**config.mk**
```make
export PLATFORM = ihp-sg13g2
export DESIGN_NAME = alarm_scheduler_flat
export DESIGN_NICKNAME = d
export VERILOG_FILES = /design/src/rtl/alarm_pkg.sv /design/src/rtl/alarm_scheduler_if.sv /design/src/rtl/bcd_time_add.sv /design/src/rtl/alarm_scheduler.sv /design/src/flat_wrapper.sv
export SDC_FILE = /design/constraint.sdc
export NUM_CORES = 1
export LEC_CHECK = 0
export BUFFER_PORTS_ARGS = -buffer_cell sg13g2_buf_2
export CAP_MARGIN = 0
export CORE_MARGIN = 24
export CORE_UTILIZATION = 45
export CTS_BUF_LIST = sg13g2_buf_8
export CTS_CLUSTER_DIAMETER = 60
export DETAILED_ROUTE_END_ITERATION = 8
export HOLD_SLACK_MARGIN = 0.06
export PLACE_DENSITY = 0.73
export SLEW_MARGIN = 15
export SYNTH_ARGS = -nofsm -noshare
export SYNTH_HDL_FRONTEND = slang
export SYNTH_SLANG_ARGS = --single-unit
export TNS_END_PERCENT = 30
```
**constraint.sdc**
```tcl
create_clock -name clk -period 2.12 [get_ports clk]
set_input_delay 0.106 -clock clk [delete_from_list [all_inputs] [get_ports clk]]
set_output_delay 0.106 -clock clk [all_outputs]
set_load 0.01 [all_outputs]
```
**src/rtl/alarm_pkg.sv**
```systemverilog
// alarm_pkg: shared types and constants for the alarm scheduler and the
// display blocks that reuse its BCD time arithmetic.
//   state_t    : alarm path state codes (one-hot style, IDLE is all zeros)
//   bcd_time_t : HH:MM as four BCD digits {h1,h0,m1,m0}
package alarm_pkg;

  typedef enum logic [2:0] {
    ST_IDLE  = 3'b000,
    ST_ARMED = 3'b001,
    ST_RING  = 3'b010,
    ST_GAME  = 3'b100
  } state_t;

  typedef struct packed {
    logic [3:0] h1;
    logic [3:0] h0;
    logic [3:0] m1;
    logic [3:0] m0;
  } bcd_time_t;

  localparam int MIN_PER_HOUR  = 60;
  localparam int HOURS_PER_DAY = 24;

endpackage

```
**src/rtl/alarm_scheduler_if.sv**
```systemverilog
// alarm_scheduler_if: user/clock/minigame signals of the alarm scheduler.
//   master : drives enable, wall clock, slot writes, push_m/snooze, game_done
//   slave  : the scheduler; returns state, ring, grant, slot/pending status
interface alarm_scheduler_if
  import alarm_pkg::*;
#(
  parameter int NUM_SLOTS = 4
);
  localparam int SLOT_W = $clog2(NUM_SLOTS);

  logic                 enable;
  bcd_time_t            current;
  logic                 wr_en;
  logic [SLOT_W-1:0]    wr_slot;
  bcd_time_t            wr_time;
  logic                 wr_arm;
  logic                 push_m;
  logic                 snooze;
  logic                 game_done;

  logic [2:0]           alarm_state;
  logic                 ring;
  logic                 game_grant;
  logic [SLOT_W-1:0]    active_slot;
  logic [NUM_SLOTS-1:0] pending;
  logic [NUM_SLOTS-1:0] slot_armed;
  logic [1:0]           snooze_cnt;

  modport master (
    output enable, current, wr_en, wr_slot, wr_time, wr_arm, push_m, snooze, game_done,
    input  alarm_state, ring, game_grant, active_slot, pending, slot_armed, snooze_cnt
  );

  modport slave (
    input  enable, current, wr_en, wr_slot, wr_time, wr_arm, push_m, snooze, game_done,
    output alarm_state, ring, game_grant, active_slot, pending, slot_armed, snooze_cnt
  );
endinterface

```
**src/rtl/bcd_time_add.sv**
```systemverilog
// bcd_time_add: combinational BCD HH:MM + add_min (0..59) minutes.
//   t_in    : BCD time in
//   add_min : binary minutes to add
//   t_out   : BCD result; minutes carry into hours, hours wrap 23 -> 00
module bcd_time_add
  import alarm_pkg::*;
(
  input  bcd_time_t  t_in,
  input  logic [5:0] add_min,
  output bcd_time_t  t_out
);
  logic [6:0] min_bin, min_sum;
  logic [4:0] hr_bin, hr_sum;

  always_comb begin
    min_bin = 7'(t_in.m1) * 7'd10 + 7'(t_in.m0);
    hr_bin  = 5'(t_in.h1) * 5'd10 + 5'(t_in.h0);
    min_sum = min_bin + 7'(add_min);
    hr_sum  = hr_bin;
    if (min_sum >= 7'(MIN_PER_HOUR)) begin
      min_sum = min_sum - 7'(MIN_PER_HOUR);
      hr_sum  = hr_bin + 5'd1;
    end
    if (hr_sum >= 5'(HOURS_PER_DAY))
      hr_sum = hr_sum - 5'(HOURS_PER_DAY);
    t_out.h1 = 4'(hr_sum / 5'd10);
    t_out.h0 = 4'(hr_sum % 5'd10);
    t_out.m1 = 4'(min_sum / 7'd10);
    t_out.m0 = 4'(min_sum % 7'd10);
  end
endmodule

```
**src/rtl/alarm_scheduler.sv**
```systemverilog
// alarm_scheduler: multi-slot alarm controller with a fire queue, single
// minigame grant and BCD snooze.
//   clk, reset : clock, async active-high reset
//   bus        : alarm_scheduler_if.slave (controls in, state/status out)
module alarm_scheduler
  import alarm_pkg::*;
#(
  parameter int NUM_SLOTS  = 4,
  parameter int SNOOZE_MIN = 5,
  parameter int MAX_SNOOZE = 3
) (
  input  logic             clk,
  input  logic             reset,
  alarm_scheduler_if.slave bus
);
  localparam int SLOT_W = $clog2(NUM_SLOTS);

  state_t               state_q, state_d;
  bcd_time_t            slot_time_q [NUM_SLOTS];
  bcd_time_t            slot_time_d [NUM_SLOTS];
  logic [NUM_SLOTS-1:0] slot_armed_q, slot_armed_d;
  logic [NUM_SLOTS-1:0] fired_q, fired_d;
  logic [NUM_SLOTS-1:0] pending_q, pending_d;
  logic [SLOT_W-1:0]    active_slot_q, active_slot_d;
  logic [SLOT_W-1:0]    snooze_slot_q, snooze_slot_d;
  logic                 snooze_valid_q, snooze_valid_d;
  bcd_time_t            snooze_time_q, snooze_time_d;
  logic [1:0]           snooze_cnt_q, snooze_cnt_d;

  bcd_time_t            snooze_target;
  logic [NUM_SLOTS-1:0] eq, match, set_vec, wr_clr, req;
  logic [SLOT_W-1:0]    first;
  logic                 in_service;

  bcd_time_add u_snooze_add (
    .t_in   (bus.current),
    .add_min(6'(SNOOZE_MIN)),
    .t_out  (snooze_target)
  );

  always_comb begin
    in_service = (state_q == ST_RING) || (state_q == ST_GAME);
    for (int i = 0; i < NUM_SLOTS; i++) begin
      eq[i]    = (bus.current == slot_time_q[i]);
      match[i] = slot_armed_q[i] && eq[i] && !fired_q[i];
    end
    set_vec = match;
    if (snooze_valid_q && bus.current == snooze_time_q)
      set_vec[snooze_slot_q] = 1'b1;
    // Disarming drops a queued slot, but never the one being serviced.
    wr_clr = '0;
    if (bus.wr_en && !bus.wr_arm && !(in_service && bus.wr_slot == active_slot_q))
      wr_clr[bus.wr_slot] = 1'b1;
    req = (pending_q | set_vec) & ~wr_clr;
    // Lowest set index wins: scan high to low, last hit is kept.
    first = '0;
    for (int i = NUM_SLOTS - 1; i >= 0; i--)
      if (req[i]) first = SLOT_W'(i);
  end

  always_comb begin
    state_d        = state_q;
    slot_time_d    = slot_time_q;
    slot_armed_d   = slot_armed_q;
    fired_d        = eq & (fired_q | match);
    pending_d      = req;
    active_slot_d  = active_slot_q;
    snooze_slot_d  = snooze_slot_q;
    snooze_valid_d = snooze_valid_q && !(bus.current == snooze_time_q);
    snooze_time_d  = snooze_time_q;
    snooze_cnt_d   = snooze_cnt_q;

    if (bus.wr_en && int'(bus.wr_slot) < NUM_SLOTS) begin
      slot_time_d[bus.wr_slot]  = bus.wr_time;
      slot_armed_d[bus.wr_slot] = bus.wr_arm;
    end

    case (state_q)
      ST_IDLE:  state_d = ST_ARMED;
      ST_ARMED: if (req != '0) begin
        state_d       = ST_RING;
        active_slot_d = first;
      end
      ST_RING: begin
        if (bus.push_m) begin
          state_d = ST_GAME;
        end else if (bus.snooze && snooze_cnt_q < 2'(MAX_SNOOZE)) begin
          state_d                  = ST_ARMED;
          pending_d[active_slot_q] = 1'b0;
          snooze_time_d            = snooze_target;
          snooze_valid_d           = 1'b1;
          snooze_slot_d            = active_slot_q;
          snooze_cnt_d             = snooze_cnt_q + 2'd1;
          active_slot_d            = '0;
        end
      end
      ST_GAME: if (bus.game_done) begin
        state_d                  = ST_ARMED;
        pending_d[active_slot_q] = 1'b0;
        snooze_cnt_d             = '0;
        active_slot_d            = '0;
      end
      default: state_d = ST_IDLE;
    endcase

    // Master switch off overrides everything except slot contents.
    if (!bus.enable) begin
      state_d        = ST_IDLE;
      pending_d      = '0;
      fired_d        = '0;
      snooze_valid_d = 1'b0;
      snooze_cnt_d   = '0;
      active_slot_d  = '0;
    end
  end

  always_ff @(posedge clk or posedge reset) begin
    if (reset) begin
      state_q        <= ST_IDLE;
      for (int i = 0; i < NUM_SLOTS; i++) slot_time_q[i] <= '0;
      slot_armed_q   <= '0;
      fired_q        <= '0;
      pending_q      <= '0;
      active_slot_q  <= '0;
      snooze_slot_q  <= '0;
      snooze_valid_q <= 1'b0;
      snooze_time_q  <= '0;
      snooze_cnt_q   <= '0;
    end else begin
      state_q        <= state_d;
      slot_time_q    <= slot_time_d;
      slot_armed_q   <= slot_armed_d;
      fired_q        <= fired_d;
      pending_q      <= pending_d;
      active_slot_q  <= active_slot_d;
      snooze_slot_q  <= snooze_slot_d;
      snooze_valid_q <= snooze_valid_d;
      snooze_time_q  <= snooze_time_d;
      snooze_cnt_q   <= snooze_cnt_d;
    end
  end

  assign bus.alarm_state = state_q;
  assign bus.ring        = (state_q == ST_RING);
  assign bus.game_grant  = (state_q == ST_GAME);
  assign bus.active_slot = active_slot_q;
  assign bus.pending     = pending_q;
  assign bus.slot_armed  = slot_armed_q;
  assign bus.snooze_cnt  = snooze_cnt_q;
endmodule
```
**src/flat_wrapper.sv**
```systemverilog
// flat-port wrapper written by rule: the top's interface ports become plain ports
module alarm_scheduler_flat import alarm_pkg::*;
#(
  parameter int NUM_SLOTS  = 4,
  parameter int SNOOZE_MIN = 5,
  parameter int MAX_SNOOZE = 3
)
  (clk, reset, bus_enable, bus_current, bus_wr_en, bus_wr_slot, bus_wr_time, bus_wr_arm, bus_push_m, bus_snooze, bus_game_done, bus_alarm_state, bus_ring, bus_game_grant, bus_active_slot, bus_pending, bus_slot_armed, bus_snooze_cnt);
  alarm_scheduler_if #(.NUM_SLOTS(NUM_SLOTS)) bus_i ();
  input  logic clk;
  input  logic reset;
  input wire logic [$bits(bus_i.enable)-1:0] bus_enable;
  input wire logic [$bits(bus_i.current)-1:0] bus_current;
  input wire logic [$bits(bus_i.wr_en)-1:0] bus_wr_en;
  input wire logic [$bits(bus_i.wr_slot)-1:0] bus_wr_slot;
  input wire logic [$bits(bus_i.wr_time)-1:0] bus_wr_time;
  input wire logic [$bits(bus_i.wr_arm)-1:0] bus_wr_arm;
  input wire logic [$bits(bus_i.push_m)-1:0] bus_push_m;
  input wire logic [$bits(bus_i.snooze)-1:0] bus_snooze;
  input wire logic [$bits(bus_i.game_done)-1:0] bus_game_done;
  output wire logic [$bits(bus_i.alarm_state)-1:0] bus_alarm_state;
  output wire logic [$bits(bus_i.ring)-1:0] bus_ring;
  output wire logic [$bits(bus_i.game_grant)-1:0] bus_game_grant;
  output wire logic [$bits(bus_i.active_slot)-1:0] bus_active_slot;
  output wire logic [$bits(bus_i.pending)-1:0] bus_pending;
  output wire logic [$bits(bus_i.slot_armed)-1:0] bus_slot_armed;
  output wire logic [$bits(bus_i.snooze_cnt)-1:0] bus_snooze_cnt;
  assign bus_i.enable = bus_enable;
  assign bus_i.current = bus_current;
  assign bus_i.wr_en = bus_wr_en;
  assign bus_i.wr_slot = bus_wr_slot;
  assign bus_i.wr_time = bus_wr_time;
  assign bus_i.wr_arm = bus_wr_arm;
  assign bus_i.push_m = bus_push_m;
  assign bus_i.snooze = bus_snooze;
  assign bus_i.game_done = bus_game_done;
  assign bus_alarm_state = bus_i.alarm_state;
  assign bus_ring = bus_i.ring;
  assign bus_game_grant = bus_i.game_grant;
  assign bus_active_slot = bus_i.active_slot;
  assign bus_pending = bus_i.pending;
  assign bus_slot_armed = bus_i.slot_armed;
  assign bus_snooze_cnt = bus_i.snooze_cnt;
  alarm_scheduler #(.NUM_SLOTS(NUM_SLOTS), .SNOOZE_MIN(SNOOZE_MIN), .MAX_SNOOZE(MAX_SNOOZE)) u_core (.clk(clk), .reset(reset), .bus(bus_i));
endmodule
```
; ---- Word-level counts from Yosys, hierarchy flattened
; Index checks and enable logic that the tools add are counted.
[word_totals]
ff_bits = 102
input_bits = 42
[classes]
eq_ne = 16
mux = 45
n_div = 4
order_cmp = 11
n_mul = 2
addsub = 7
reduce_logical = 32
bitwise_logic = 10
[ops]
columns = op, n
row1 = 16-bit == test, 5
row2 = 64-bit bitwise mux, 1
row3 = 16-bit demux with 2-bit select, 1
row4 = 4-bit two-way mux, 7
row5 = 2-bit two-way mux, 12
row6 = 1-bit logical AND, 18
row7 = 16-bit two-way mux, 1
row8 = 3-bit two-way mux, 5
row9 = 4-bit AND, 3
row10 = 4-bit OR, 3
row11 = 3-bit one-hot mux with 4 select lines, 1
row12 = 5-bit two-way mux, 2
row13 = "2-bit by 3-bit less-than comparator with 1-bit output, second input constant", 3
row14 = 4-bit NOT, 2
row15 = 4-bit one-hot mux with 2 select lines, 1
row16 = "7-bit by 3-bit adder with 7-bit output, second input constant", 1
row17 = 7-bit by 4-bit adder with 7-bit output, 1
row18 = "7-bit by 4-bit divider with 7-bit output, second input constant", 1
row19 = "7-bit by 6-bit >= comparator with 1-bit output, second input constant", 1
row20 = 1-bit logical NOT, 7
row21 = "7-bit by 4-bit modulo with 7-bit output, second input constant", 1
row22 = 1-bit two-way mux, 7
row23 = 7-bit two-way mux, 1
row24 = "7-bit by 6-bit subtractor with 7-bit output, second input constant", 1
row25 = 34 further kinds, 41

; ---- Longest topological paths before layout
; Gate-level depths: netlist of the first run.
[logic_depth]
ltp_word = 15
ltp_mapped = 15
mapped_depth_nobuf = 12

; ---- Hierarchy
; From an unflattened synthesis of the first run, not the netlist that was laid out.
[unflattened]
hier_cells = 766
area_unflattened_um2 = 12908.9
[modules_own_cells]
columns = mod, n_inst, cells_each, area_per_inst_um2
row1 = alarm_scheduler, 1, 441, 9612.4
row2 = bcd_time_add, 1, 325, 3296.5

; ---- Worst setup path before layout of the first run
; OpenSTA, ideal clock, no wires.
[synth_path]
path_kind = input -> register
from = in bus_current[1]
to = reg u_core.snooze_time_q[4] in the netlist's numbering
required_ps = 2001
path_stages = 14
slack_ps = -54
arrival_time_ps = 2055
path_cell_list = o21ai_1 > nand3_1 > buf_2 > a221oi_1 > or4_1 > and3_1 > nor3_2 > a221oi_1 > xnor2_1 > buf_8 > nand2_1 > a221oi_1 > a21oi_1 > a21o_1
[synth_between]
elab_chain_cells = 5
word_cells_on_any_way = 6
cone_classes = add/sub: 3 / div: 1 / order compare: 1 / mux: 1
[synth_lines]
columns = item, line_no
row1 = "start, declared", flat_wrapper.sv:13  ; input wire logic [$bits(bus_i.current)-1:0] bus_current;
row2 = 7-bit by 4-bit adder with 7-bit output *, bcd_time_add.sv:16  ; min_bin = 7'(t_in.m1) * 7'd10 + 7'(t_in.m0);
row3 = 7-bit by 3-bit adder with 7-bit output *, bcd_time_add.sv:18  ; min_sum = min_bin + 7'(add_min);
row4 = 7-bit by 6-bit subtractor with 7-bit output or 7-bit by 6-bit >= comparator with 1-bit output (tied branches), "bcd_time_add.sv:21, bcd_time_add.sv:20"
row5 = 7-bit two-way mux *, bcd_time_add.sv:20  ; if (min_sum >= 7'(MIN_PER_HOUR)) begin
row6 = 7-bit by 4-bit divider with 7-bit output *, bcd_time_add.sv:28  ; t_out.m1 = 4'(min_sum / 7'd10);
row7 = "end signal, assigned", alarm_scheduler.sv:138  ; snooze_time_q <= snooze_time_d;
row8 = "end, declared", alarm_scheduler.sv:27  ; bcd_time_t snooze_time_q, snooze_time_d;
; Every way passes the cells marked *; elsewhere a longest branch is shown, timed or not.
; A chain may end at the register's enable or synchronous reset.

; ---- Worst setup path in the final report of the first run
[layout_path]
from = in bus_current[1]
to = reg u_core.snooze_time_q[2] in the netlist's numbering
[layout_between]
elab_chain_cells = 5
word_cells_on_any_way = 6
cone_classes = add/sub: 3 / div: 1 / order compare: 1 / mux: 1
[layout_lines]
columns = item, line_no
row1 = 7-bit by 4-bit adder with 7-bit output *, bcd_time_add.sv:16
row2 = 7-bit by 3-bit adder with 7-bit output *, bcd_time_add.sv:18
row3 = 7-bit by 6-bit subtractor with 7-bit output or 7-bit by 6-bit >= comparator with 1-bit output (tied branches), "bcd_time_add.sv:21, bcd_time_add.sv:20"
row4 = 7-bit two-way mux *, bcd_time_add.sv:20
row5 = 7-bit by 4-bit modulo with 7-bit output *, bcd_time_add.sv:29  ; t_out.m0 = 4'(min_sum % 7'd10);
; Marks and branches as above.

==> insert_results.sql, run 1 <==
INSERT INTO impl_metrics (metric_group, metric, value, unit) VALUES
('outcome', 'status', 'complete, but fails checks', ''),
('outcome', 'failed_checks', 'max-fanout violations', ''),
('clock_network', 'clock_tree.root_cell', 'buf_8', ''),
('layout', 'post_layout_nonfiller_instances', '843', ''),
('timing', 'worst_slew_margin_rel', '85.2', '%'),
('route', 'wl', '24100', 'µm'),
('clock_network', 'worst_skew_pair.late_latency', '0.23', 'ns'),
('critical_path', 'timing.critical_path.arrival', '2.16', 'ns'),
('die', 'io_pins', '59', ''),
('critical_path', 'critical_path.endpoint_type', 'flop', ''),
('power_and_ir_drop', 'vdd_drop_max', '4.37', 'mV'),
('route', 'drt-wirelength-per-cell', '28.6', 'µm'),
('worst_hold_path', 'min_delay_path_depth', '2', ''),
('timing', 'max_clock_freq', '489', 'MHz'),
('synth', 'post_synth_inst_count', '669', ''),
('timing', 'fanout_violations', '1', ''),
('timing', 'timing_worst_slew_pin_value', '0.372', 'ns'),
('die', 'die_area', '0.0429', 'mm²'),
('placement', 'port_buffers', '58', ''),
('power_and_ir_drop', 'combinational_cell_fraction_of_total_power', '22.9', '%'),
('timing', 'fin_skew', '0.00509', 'ns'),
('layout', 'fin_nets', '874', ''),
('clock_network', 'cts-buffers-inserted', '17', ''),
('die', 'dieWidth', '207', 'µm'),
('route', 'initialDrtViolationCount', '330', ''),
('clock_network', 'maximum_number_of_buffers_from_clock_root_to_sink', '2', ''),
('placement', 'dp_cells', '801', ''),
('layout', 'insertedDiodeCount', '0', ''),
('power_and_ir_drop', 'cellLeakagePower', '797', 'nW'),
('route', 'drc', '0', ''),
('timing', 'setup_repair_after_global_routing_missed_its_margin', 'true', ''),
('flow_run', 'max_cap_viol_count', '0', ''),
('critical_path', 'worst_r2r_path_depth', '12', ''),
('timing', 'timing_max_transition_violations_final', '0', ''),
('synth', 'yosysUniqueCellTypes', '33', ''),
('critical_path', 'crit_start', 'bus_current[1]', ''),
('layout', 'area_growth_syn_to_layout', '15.6', '%'),
('die', 'rows', '41', ''),
('critical_path', 'worstPathRequired', '2.24', 'ns'),
('global_routing', 'use_metal3', '11.0', '%'),
('synth', 'number_of_synthesis_warnings', '1', ''),
('clock_network', 'clock_tree_from_tritoncts', 'done', ''),
('clock_network', 'cts.clk_slew.worst_paths', '0.03', 'ns'),
('critical_path', 'timing.rr.start', 'u_core.snooze_time_q[2]$_DFFE_PP0P_', ''),
('power_and_ir_drop', 'power-per-cell-area', '418', 'mW/mm²'),
('global_routing', 'grt_overflow_total', '0', ''),
('power_and_ir_drop', 'internal_power', '4.23', 'mW'),
('critical_path', 'worst-setup-path-type', 'in2reg', ''),
('worst_hold_path', 'worst_hold_startpoint', 'bus_wr_time[13]', ''),
('die', 'chipHeight', '207', 'µm'),
('clock_network', 'cts.sinks', '99', ''),
('route', 'detail-route-antenna-nets', '0', ''),
('global_routing', 'grt_antenna_before_repair', '0', ''),
('timing', 'finalWorstPathRequiredPeriod', '2.04', 'ns'),
('global_routing', 'use_metal2', '19.8', '%'),
('global_routing', 'grt_pass1_vias', '5540', ''),
('synth', 'synth-seq-area-share', '42.6', '%'),
('route', 'viasPerCell', '6.64', ''),
('die', 'start_util', '46.3', '%'),
('global_routing', 'grt_max_degree', '17', ''),
('timing', 'setup-violations-final', '0', ''),
('clock_network', 'htree_depth', '4', ''),
('die', 'num_tap_cells', '0', ''),
('power_and_ir_drop', 'netSwitchingFraction', '23.1', '%'),
('power_and_ir_drop', 'clockPowerShare', '19.7', '%'),
('critical_path', 'worstSetupStartpointType', 'primary input', ''),
('critical_path', 'cp_max_fo', '5', ''),
('critical_path', 'rrSetupSlack', '0.39', 'ns'),
('power_and_ir_drop', 'seq_power_share', '57.4', '%'),
('layout', 'utilization', '53.5', '%'),
('critical_path', 'regToRegEndpoint', 'u_core.bus.active_slot[0]$_DFFE_PP0P_', '');
==> state kept, by name (all words and copies together) (netlist names) <==
name                    flops
u_core.bus.pending          4
u_core.fired_q              4
u_core.slot_time_q         64
u_core.bus.active_slot      2
u_core.bus.snooze_cnt       2
u_core.bus.alarm_state      3
u_core.snooze_time_q       13
u_core.snooze_valid_q       1
u_core.snooze_slot_q        2
u_core.bus.slot_armed       4
==> metrics by stage <==
step                      setup WS (ns)  hold WS (ns)  power, mW  area, µm²  setup TNS [ns]
after global routing             -0.108        0.0650       5.73      13200          -0.260
after detailed placement         -0.166         0.295       4.39      12500          -0.636
after floorplan                 -0.0229         0.234       4.03      11400         -0.0476
after CTS                        0.0862        0.0699       5.48      13000               0
after global placement          -0.0171         0.281       4.34      12500         -0.0388
final                            0.0767        0.0835       5.51      13200               0
==> worst max-delay path by stage <==
stage,end,cells past startpoint
floorplan,u_core.snooze_time_q[4]$_DFFE_PP0P_,14
global placement,u_core.snooze_time_q[2]$_DFFE_PP0P_,16
detailed placement,u_core.snooze_time_q[2]$_DFFE_PP0P_,16
CTS,u_core.snooze_time_q[2]$_DFFE_PP0P_,16
global route,u_core.snooze_time_q[2]$_DFFE_PP0P_,18
finish,u_core.snooze_time_q[2]$_DFFE_PP0P_,18
==> Yosys cell counts <==
| master | instances | area (µm²) |
|---|---|---|
| a21o_1 | 8 | 102 |
| a21oi_1 | 36 | 327 |
| a21oi_2 | 1 | 14.5 |
| a221oi_1 | 12 | 174 |
| a22oi_1 | 15 | 163 |
| and2_1 | 15 | 136 |
| and3_1 | 10 | 127 |
| buf_1 | 33 | 240 |
| buf_2 | 10 | 90.7 |
| buf_4 | 1 | 14.5 |
| buf_8 | 1 | 23.6 |
| dfrbpq_1 | 99 | 4850 |
| inv_1 | 23 | 125 |
| mux2_1 | 80 | 1450 |
| nand2_1 | 32 | 232 |
| nand2_2 | 1 | 10.9 |
| nand2b_1 | 12 | 109 |
| nand3_1 | 10 | 90.7 |
| nand3b_1 | 4 | 50.8 |
| nand4_1 | 28 | 305 |
| nor2_1 | 33 | 240 |
| nor2_2 | 1 | 10.9 |
| nor2b_1 | 9 | 81.6 |
| nor3_1 | 20 | 181 |
| nor3_2 | 1 | 16.3 |
| nor4_1 | 9 | 98.0 |
| nor4_2 | 1 | 21.8 |
| o21ai_1 | 38 | 345 |
| or2_1 | 11 | 99.8 |
| or3_1 | 2 | 25.4 |
| or4_1 | 5 | 72.6 |
| xnor2_1 | 95 | 1380 |
| xor2_1 | 13 | 189 |
==> kinds of logic after synthesis <==
kind of cell	count (synthesis)	share of synthesized area, %
compound gates	110	9.87
mux	80	12.7
flops	99	42.6
simple gates	204	16.7
buf+inv	68	4.33
xor+xnor	108	13.8
==> critical path, cell delays in order <==
cell and delay, ns:
buf_16 0.06, buf_8 0.07, nand2_2 0.05, nand3_1 0.12, buf_1 0.11, buf_1 0.08, buf_1 0.11, nand2b_1 0.14
a221oi_1 0.21, a21oi_1 0.12, or3_1 0.16, o21ai_1 0.12, inv_1 0.08, buf_1 0.12, nor4_2 0.16, or3_1 0.15
a221oi_1 0.08, a21o_1 0.12
==> power by group through the flow <==
stage	registers [mW]	logic, mW	clock network (mW)
3_5_place_dp	3.18	1.21	0
5_1_grt	3.19	1.38	1.16
3_3_place_gp	3.17	1.16	0
6_report	3.16	1.26	1.08
2_1_floorplan	3.15	0.879	0
4_1_cts	3.16	1.22	1.10
==> metal layers <==
| metal | wire, µm | vias to the layer above |
|---|---|---|
| Metal1 | - | 2775 |
| Metal2 | 13200 | 2619 |
| Metal3 | 9690 | 205 |
| Metal4 | 1250 | 0 |
| Metal5 | 0 | - |
==> layout by cell type, fill, tap and decap left out, drive strengths merged, types with 15 or more instances in the layout <==
cell    instances
a21oi          37
a22oi          15
and2           15
buf           205
dfrbpq         99
inv            36
mux2           80
nand2          33
nand4          28
nor2           34
nor3           21
o21ai          38
xnor2          95
==> timing repair <==
action / in CTS / in global routing
hold endpoints to repair: 0 / 2
hold buffers: 0 / 1
endpoints found under the setup margin: 0 / 7
gates resized for setup: 0 / 13
setup buffers: 0 / 12
==> layout make-up <==
class | count | area (µm²)
clock buffer | 17 | 401
timing repair buffer | 189 | 1630
inverter | 23 | 125
multi-input combinational | 502 | 6100
sequential | 99 | 4850
clock inverter | 13 | 70.8
fill | 1348 | 11500
(Power assumes the default switching activity.)
==> run 2: changes to the inputs <==
- CTS_BUF_LIST: sg13g2_buf_8 -> default
==> insert_results.sql, run 2 (synthesis gave the netlist of run 1 again) <==
INSERT INTO impl_metrics (metric_group, metric, value, unit) VALUES
('outcome', 'status', 'complete, but fails checks', ''),
('outcome', 'failed_checks', 'max-fanout violations', ''),
('die', 'core', '0.0246', 'mm²'),
('placement', 'dp_hpwl', '19000', 'µm'),
('clock_network', 'cts-buffers-inserted', '17', ''),
('route', 'viasPerCell', '6.54', ''),
('layout', 'drive_above_1_share', '11.7', '%'),
('power_and_ir_drop', 'vdd_drop_max', '4.50', 'mV'),
('timing', 'fin_skew', '0.00394', 'ns'),
('worst_hold_path', 'min_delay_path_depth', '3', ''),
('critical_path', 'cp_num_buf_inv', '7', ''),
('power_and_ir_drop', 'seq_power_share', '51.3', '%'),
('critical_path', 'rrSetupSlack', '0.42', 'ns'),
('layout', 'multi_input_comb_area', '0.00610', 'mm²'),
('timing', 'totalNegativeSetupSlack', '0', 'ns'),
('critical_path', 'cp_max_fo', '6', ''),
('layout', 'area_growth_syn_to_layout', '20.8', '%'),
('clock_network', 'worst_skew_pair.late_latency', '0.30', 'ns'),
('clock_network', 'maximum_number_of_buffers_from_clock_root_to_sink', '2', ''),
('power_and_ir_drop', 'total_power', '6.17', 'mW'),
('layout', 'number_of_flip_flops_in_the_largest_register', '64', ''),
('critical_path', 'crit_path_top_delay_cell', 'a221oi_1', ''),
('layout', 'fin_nets', '891', ''),
('critical_path', 'crit_path_cell_trace', 'buf_2 > buf_8 > nand2_2 > nand3_1 > buf_1 > buf_1 > buf_1 > nand2b_1 > a221oi_1 > a21oi_1 > or3_1 > o21ai_1 > inv_1 > buf_1 > nor4_2 > or3_1 > a221oi_1 > a21o_1', ''),
('placement', 'place.gp.congestion', '0.474', ''),
('die', 'chipHeight', '207', 'µm'),
('clock_network', 'clock_tree.root_cell', 'buf_8', ''),
('global_routing', 'grt_max_degree', '17', ''),
('worst_hold_path', 'worstHoldPathType', 'in2reg', ''),
('critical_path', 'cp_top_family', 'simple AND/OR/NAND/NOR gates', ''),
('worst_hold_path', 'worst_hold_startpoint', 'bus_current[8]', ''),
('layout', 'final.fill_count', '1297', ''),
('timing', 'final.period_utilization', '94.2', '%'),
('timing', 'holdWs', '0.148', 'ns'),
('critical_path', 'worst_r2r_path_depth', '12', ''),
('layout', 'top_register', 'u_core.slot_time_q', ''),
('power_and_ir_drop', 'power-per-cell-area', '448', 'mW/mm²'),
('clock_network', 'cts.clk_slew.worst_paths', '0.03', 'ns'),
('timing', 'timing_worst_slew_pin_value', '0.362', 'ns'),
('timing', 'timing_max_transition_violations_final', '0', ''),
('timing', 'worst_slew_margin_rel', '85.6', '%'),
('critical_path', 'regToRegEndpoint', 'u_core.bus.active_slot[0]$_DFFE_PP0P_', ''),
('power_and_ir_drop', 'combinational_cell_fraction_of_total_power', '20.8', '%'),
('critical_path', 'worstSetupStartpointType', 'primary input', ''),
('critical_path', 'worst-setup-path-type', 'in2reg', ''),
('die', 'num_tap_cells', '0', ''),
('placement', 'port_buffers', '58', ''),
('route', 'vias', '5625', ''),
('clock_network', 'htree_depth', '4', ''),
('power_and_ir_drop', 'internal_power', '4.80', 'mW'),
('critical_path', 'worstPathRequired', '2.30', 'ns'),
('timing', 'max_clock_freq', '501', 'MHz'),
('route', 'detail-route-antenna-nets', '0', ''),
('worst_hold_path', 'min_delay_worst_endpoint', 'u_core.snooze_time_q[8]$_DFFE_PP0P_', ''),
('timing', 'setup-violations-final', '0', ''),
('layout', 'utilization', '55.9', '%'),
('timing', 'finalWorstPathRequiredPeriod', '2.00', 'ns'),
('flow_run', 'max_cap_viol_count', '0', ''),
('critical_path', 'critical_path.endpoint_type', 'flop', ''),
('route', 'drt-wirelength-per-cell', '28.4', 'µm'),
('die', 'dieWidth', '207', 'µm'),
('critical_path', 'worst_path_most_repeated_cell', 'buf_1', ''),
('route', 'drc', '0', ''),
('timing', 'hold_viol', '0', ''),
('layout', 'layout_common_cells', 'buf_1, dfrbpq_1, xnor2_1', ''),
('power_and_ir_drop', 'netSwitchingFraction', '22.2', '%'),
('power_and_ir_drop', 'cellLeakagePower', '778', 'nW'),
('clock_network', 'cts.sinks', '99', ''),
('die', 'rows', '41', ''),
('route', 'detail_route.first_pass.iterations', '5', ''),
('layout', 'register_area', '0.00485', 'mm²'),
('critical_path', 'timing.critical_path.arrival', '2.18', 'ns'),
('route', 'wl', '24400', 'µm'),
('layout', 'layout_top_registers', 'u_core.slot_time_q: 64 flops, u_core.snooze_time_q: 13 flops', ''),
('timing', 'fanout_violations', '1', ''),
('global_routing', 'grt_antenna_before_repair', '0', ''),
('clock_network', 'clock_tree_from_tritoncts', 'done', ''),
('global_routing', 'grt_pass1_wl', '38000', 'µm'),
('global_routing', 'track_usage', '7.65', '%'),
('die', 'start_util', '46.3', '%'),
('layout', 'insertedDiodeCount', '0', ''),
('die', 'io_pins', '59', ''),
('power_and_ir_drop', 'p_switching', '1.37', 'mW'),
('critical_path', 'stage_delay_of_the_slowest_cell_on_the_critical_path', '0.21', 'ns'),
('die', 'die_area', '0.0429', 'mm²'),
('global_routing', 'grt_overflow_total', '0', ''),
('global_routing', 'grt_pass1_vias', '5636', ''),
('route', 'initialDrtViolationCount', '317', ''),
('power_and_ir_drop', 'clockPowerShare', '27.8', '%'),
('layout', 'layout_commonest_cell', 'buf_1', ''),
('critical_path', 'timing.rr.start', 'u_core.snooze_time_q[2]$_DFFE_PP0P_', '');
## run 2: worst max path at each step
stage                              start  cells after the start                             endpoint  slack [ns]
after floorplan           bus_current[0]                     14  u_core.snooze_time_q[4]$_DFFE_PP0P_       -0.02
after global placement    bus_current[0]                     16  u_core.snooze_time_q[2]$_DFFE_PP0P_       -0.02
after detailed placement  bus_current[0]                     16  u_core.snooze_time_q[2]$_DFFE_PP0P_       -0.17
after CTS                 bus_current[0]                     16  u_core.snooze_time_q[2]$_DFFE_PP0P_        0.15
after global routing      bus_current[1]                     18  u_core.snooze_time_q[2]$_DFFE_PP0P_       -0.08
final                     bus_current[0]                     18  u_core.snooze_time_q[2]$_DFFE_PP0P_        0.12
## run 2: area by class of cell
class                   count  area share (%)
clock inverters            13           0.514
flip-flops and latches     99            35.2
clock buffers              17            5.44
multi-input cells         502            44.3
inverters                  23           0.910
repair buffers            206            13.6
## run 2: worst min-delay path: cells and delay by family
family	cells	cell delay [ns]
xor+xnor	1	0.11
compound gates	1	0.05
buf+inv	1	0.13
## run 2: through the flow
stage | cell area, µm² | worst slack (ns) | instances
final | 13800 | 0.122 | 860
after global routing | 13800 | -0.0782 | 860
after CTS | 13700 | 0.154 | 851
after detailed placement | 12500 | -0.166 | 801
after global placement | 12500 | -0.0171 | 801
after floorplan | 11400 | -0.0229 | 669
## run 2: power groups by stage
stage / registers, mW / clock network (mW) / logic [mW]
finish: 3.17 / 1.72 / 1.29
CTS: 3.17 / 1.74 / 1.25
floorplan: 3.15 / 0 / 0.879
detailed placement: 3.18 / 0 / 1.21
global placement: 3.17 / 0 / 1.16
global route: 3.20 / 1.81 / 1.40
## run 2: timing repair
| item | in CTS | in global routing |
|---|---|---|
| setup buffers | 0 | 10 |
| endpoints found under the hold margin | 70 | 0 |
| hold buffers | 20 | 0 |
| gates resized for setup | 0 | 9 |
| setup endpoints to repair | 0 | 4 |
## run 2: metal layers
metal	global-route usage, %	routed length (µm)	up-vias
Metal1	-	-	2799
Metal2	20.6	13400	2600
Metal3	11.0	9620	224
Metal4	0.0827	1420	2
Metal5	0	2	-
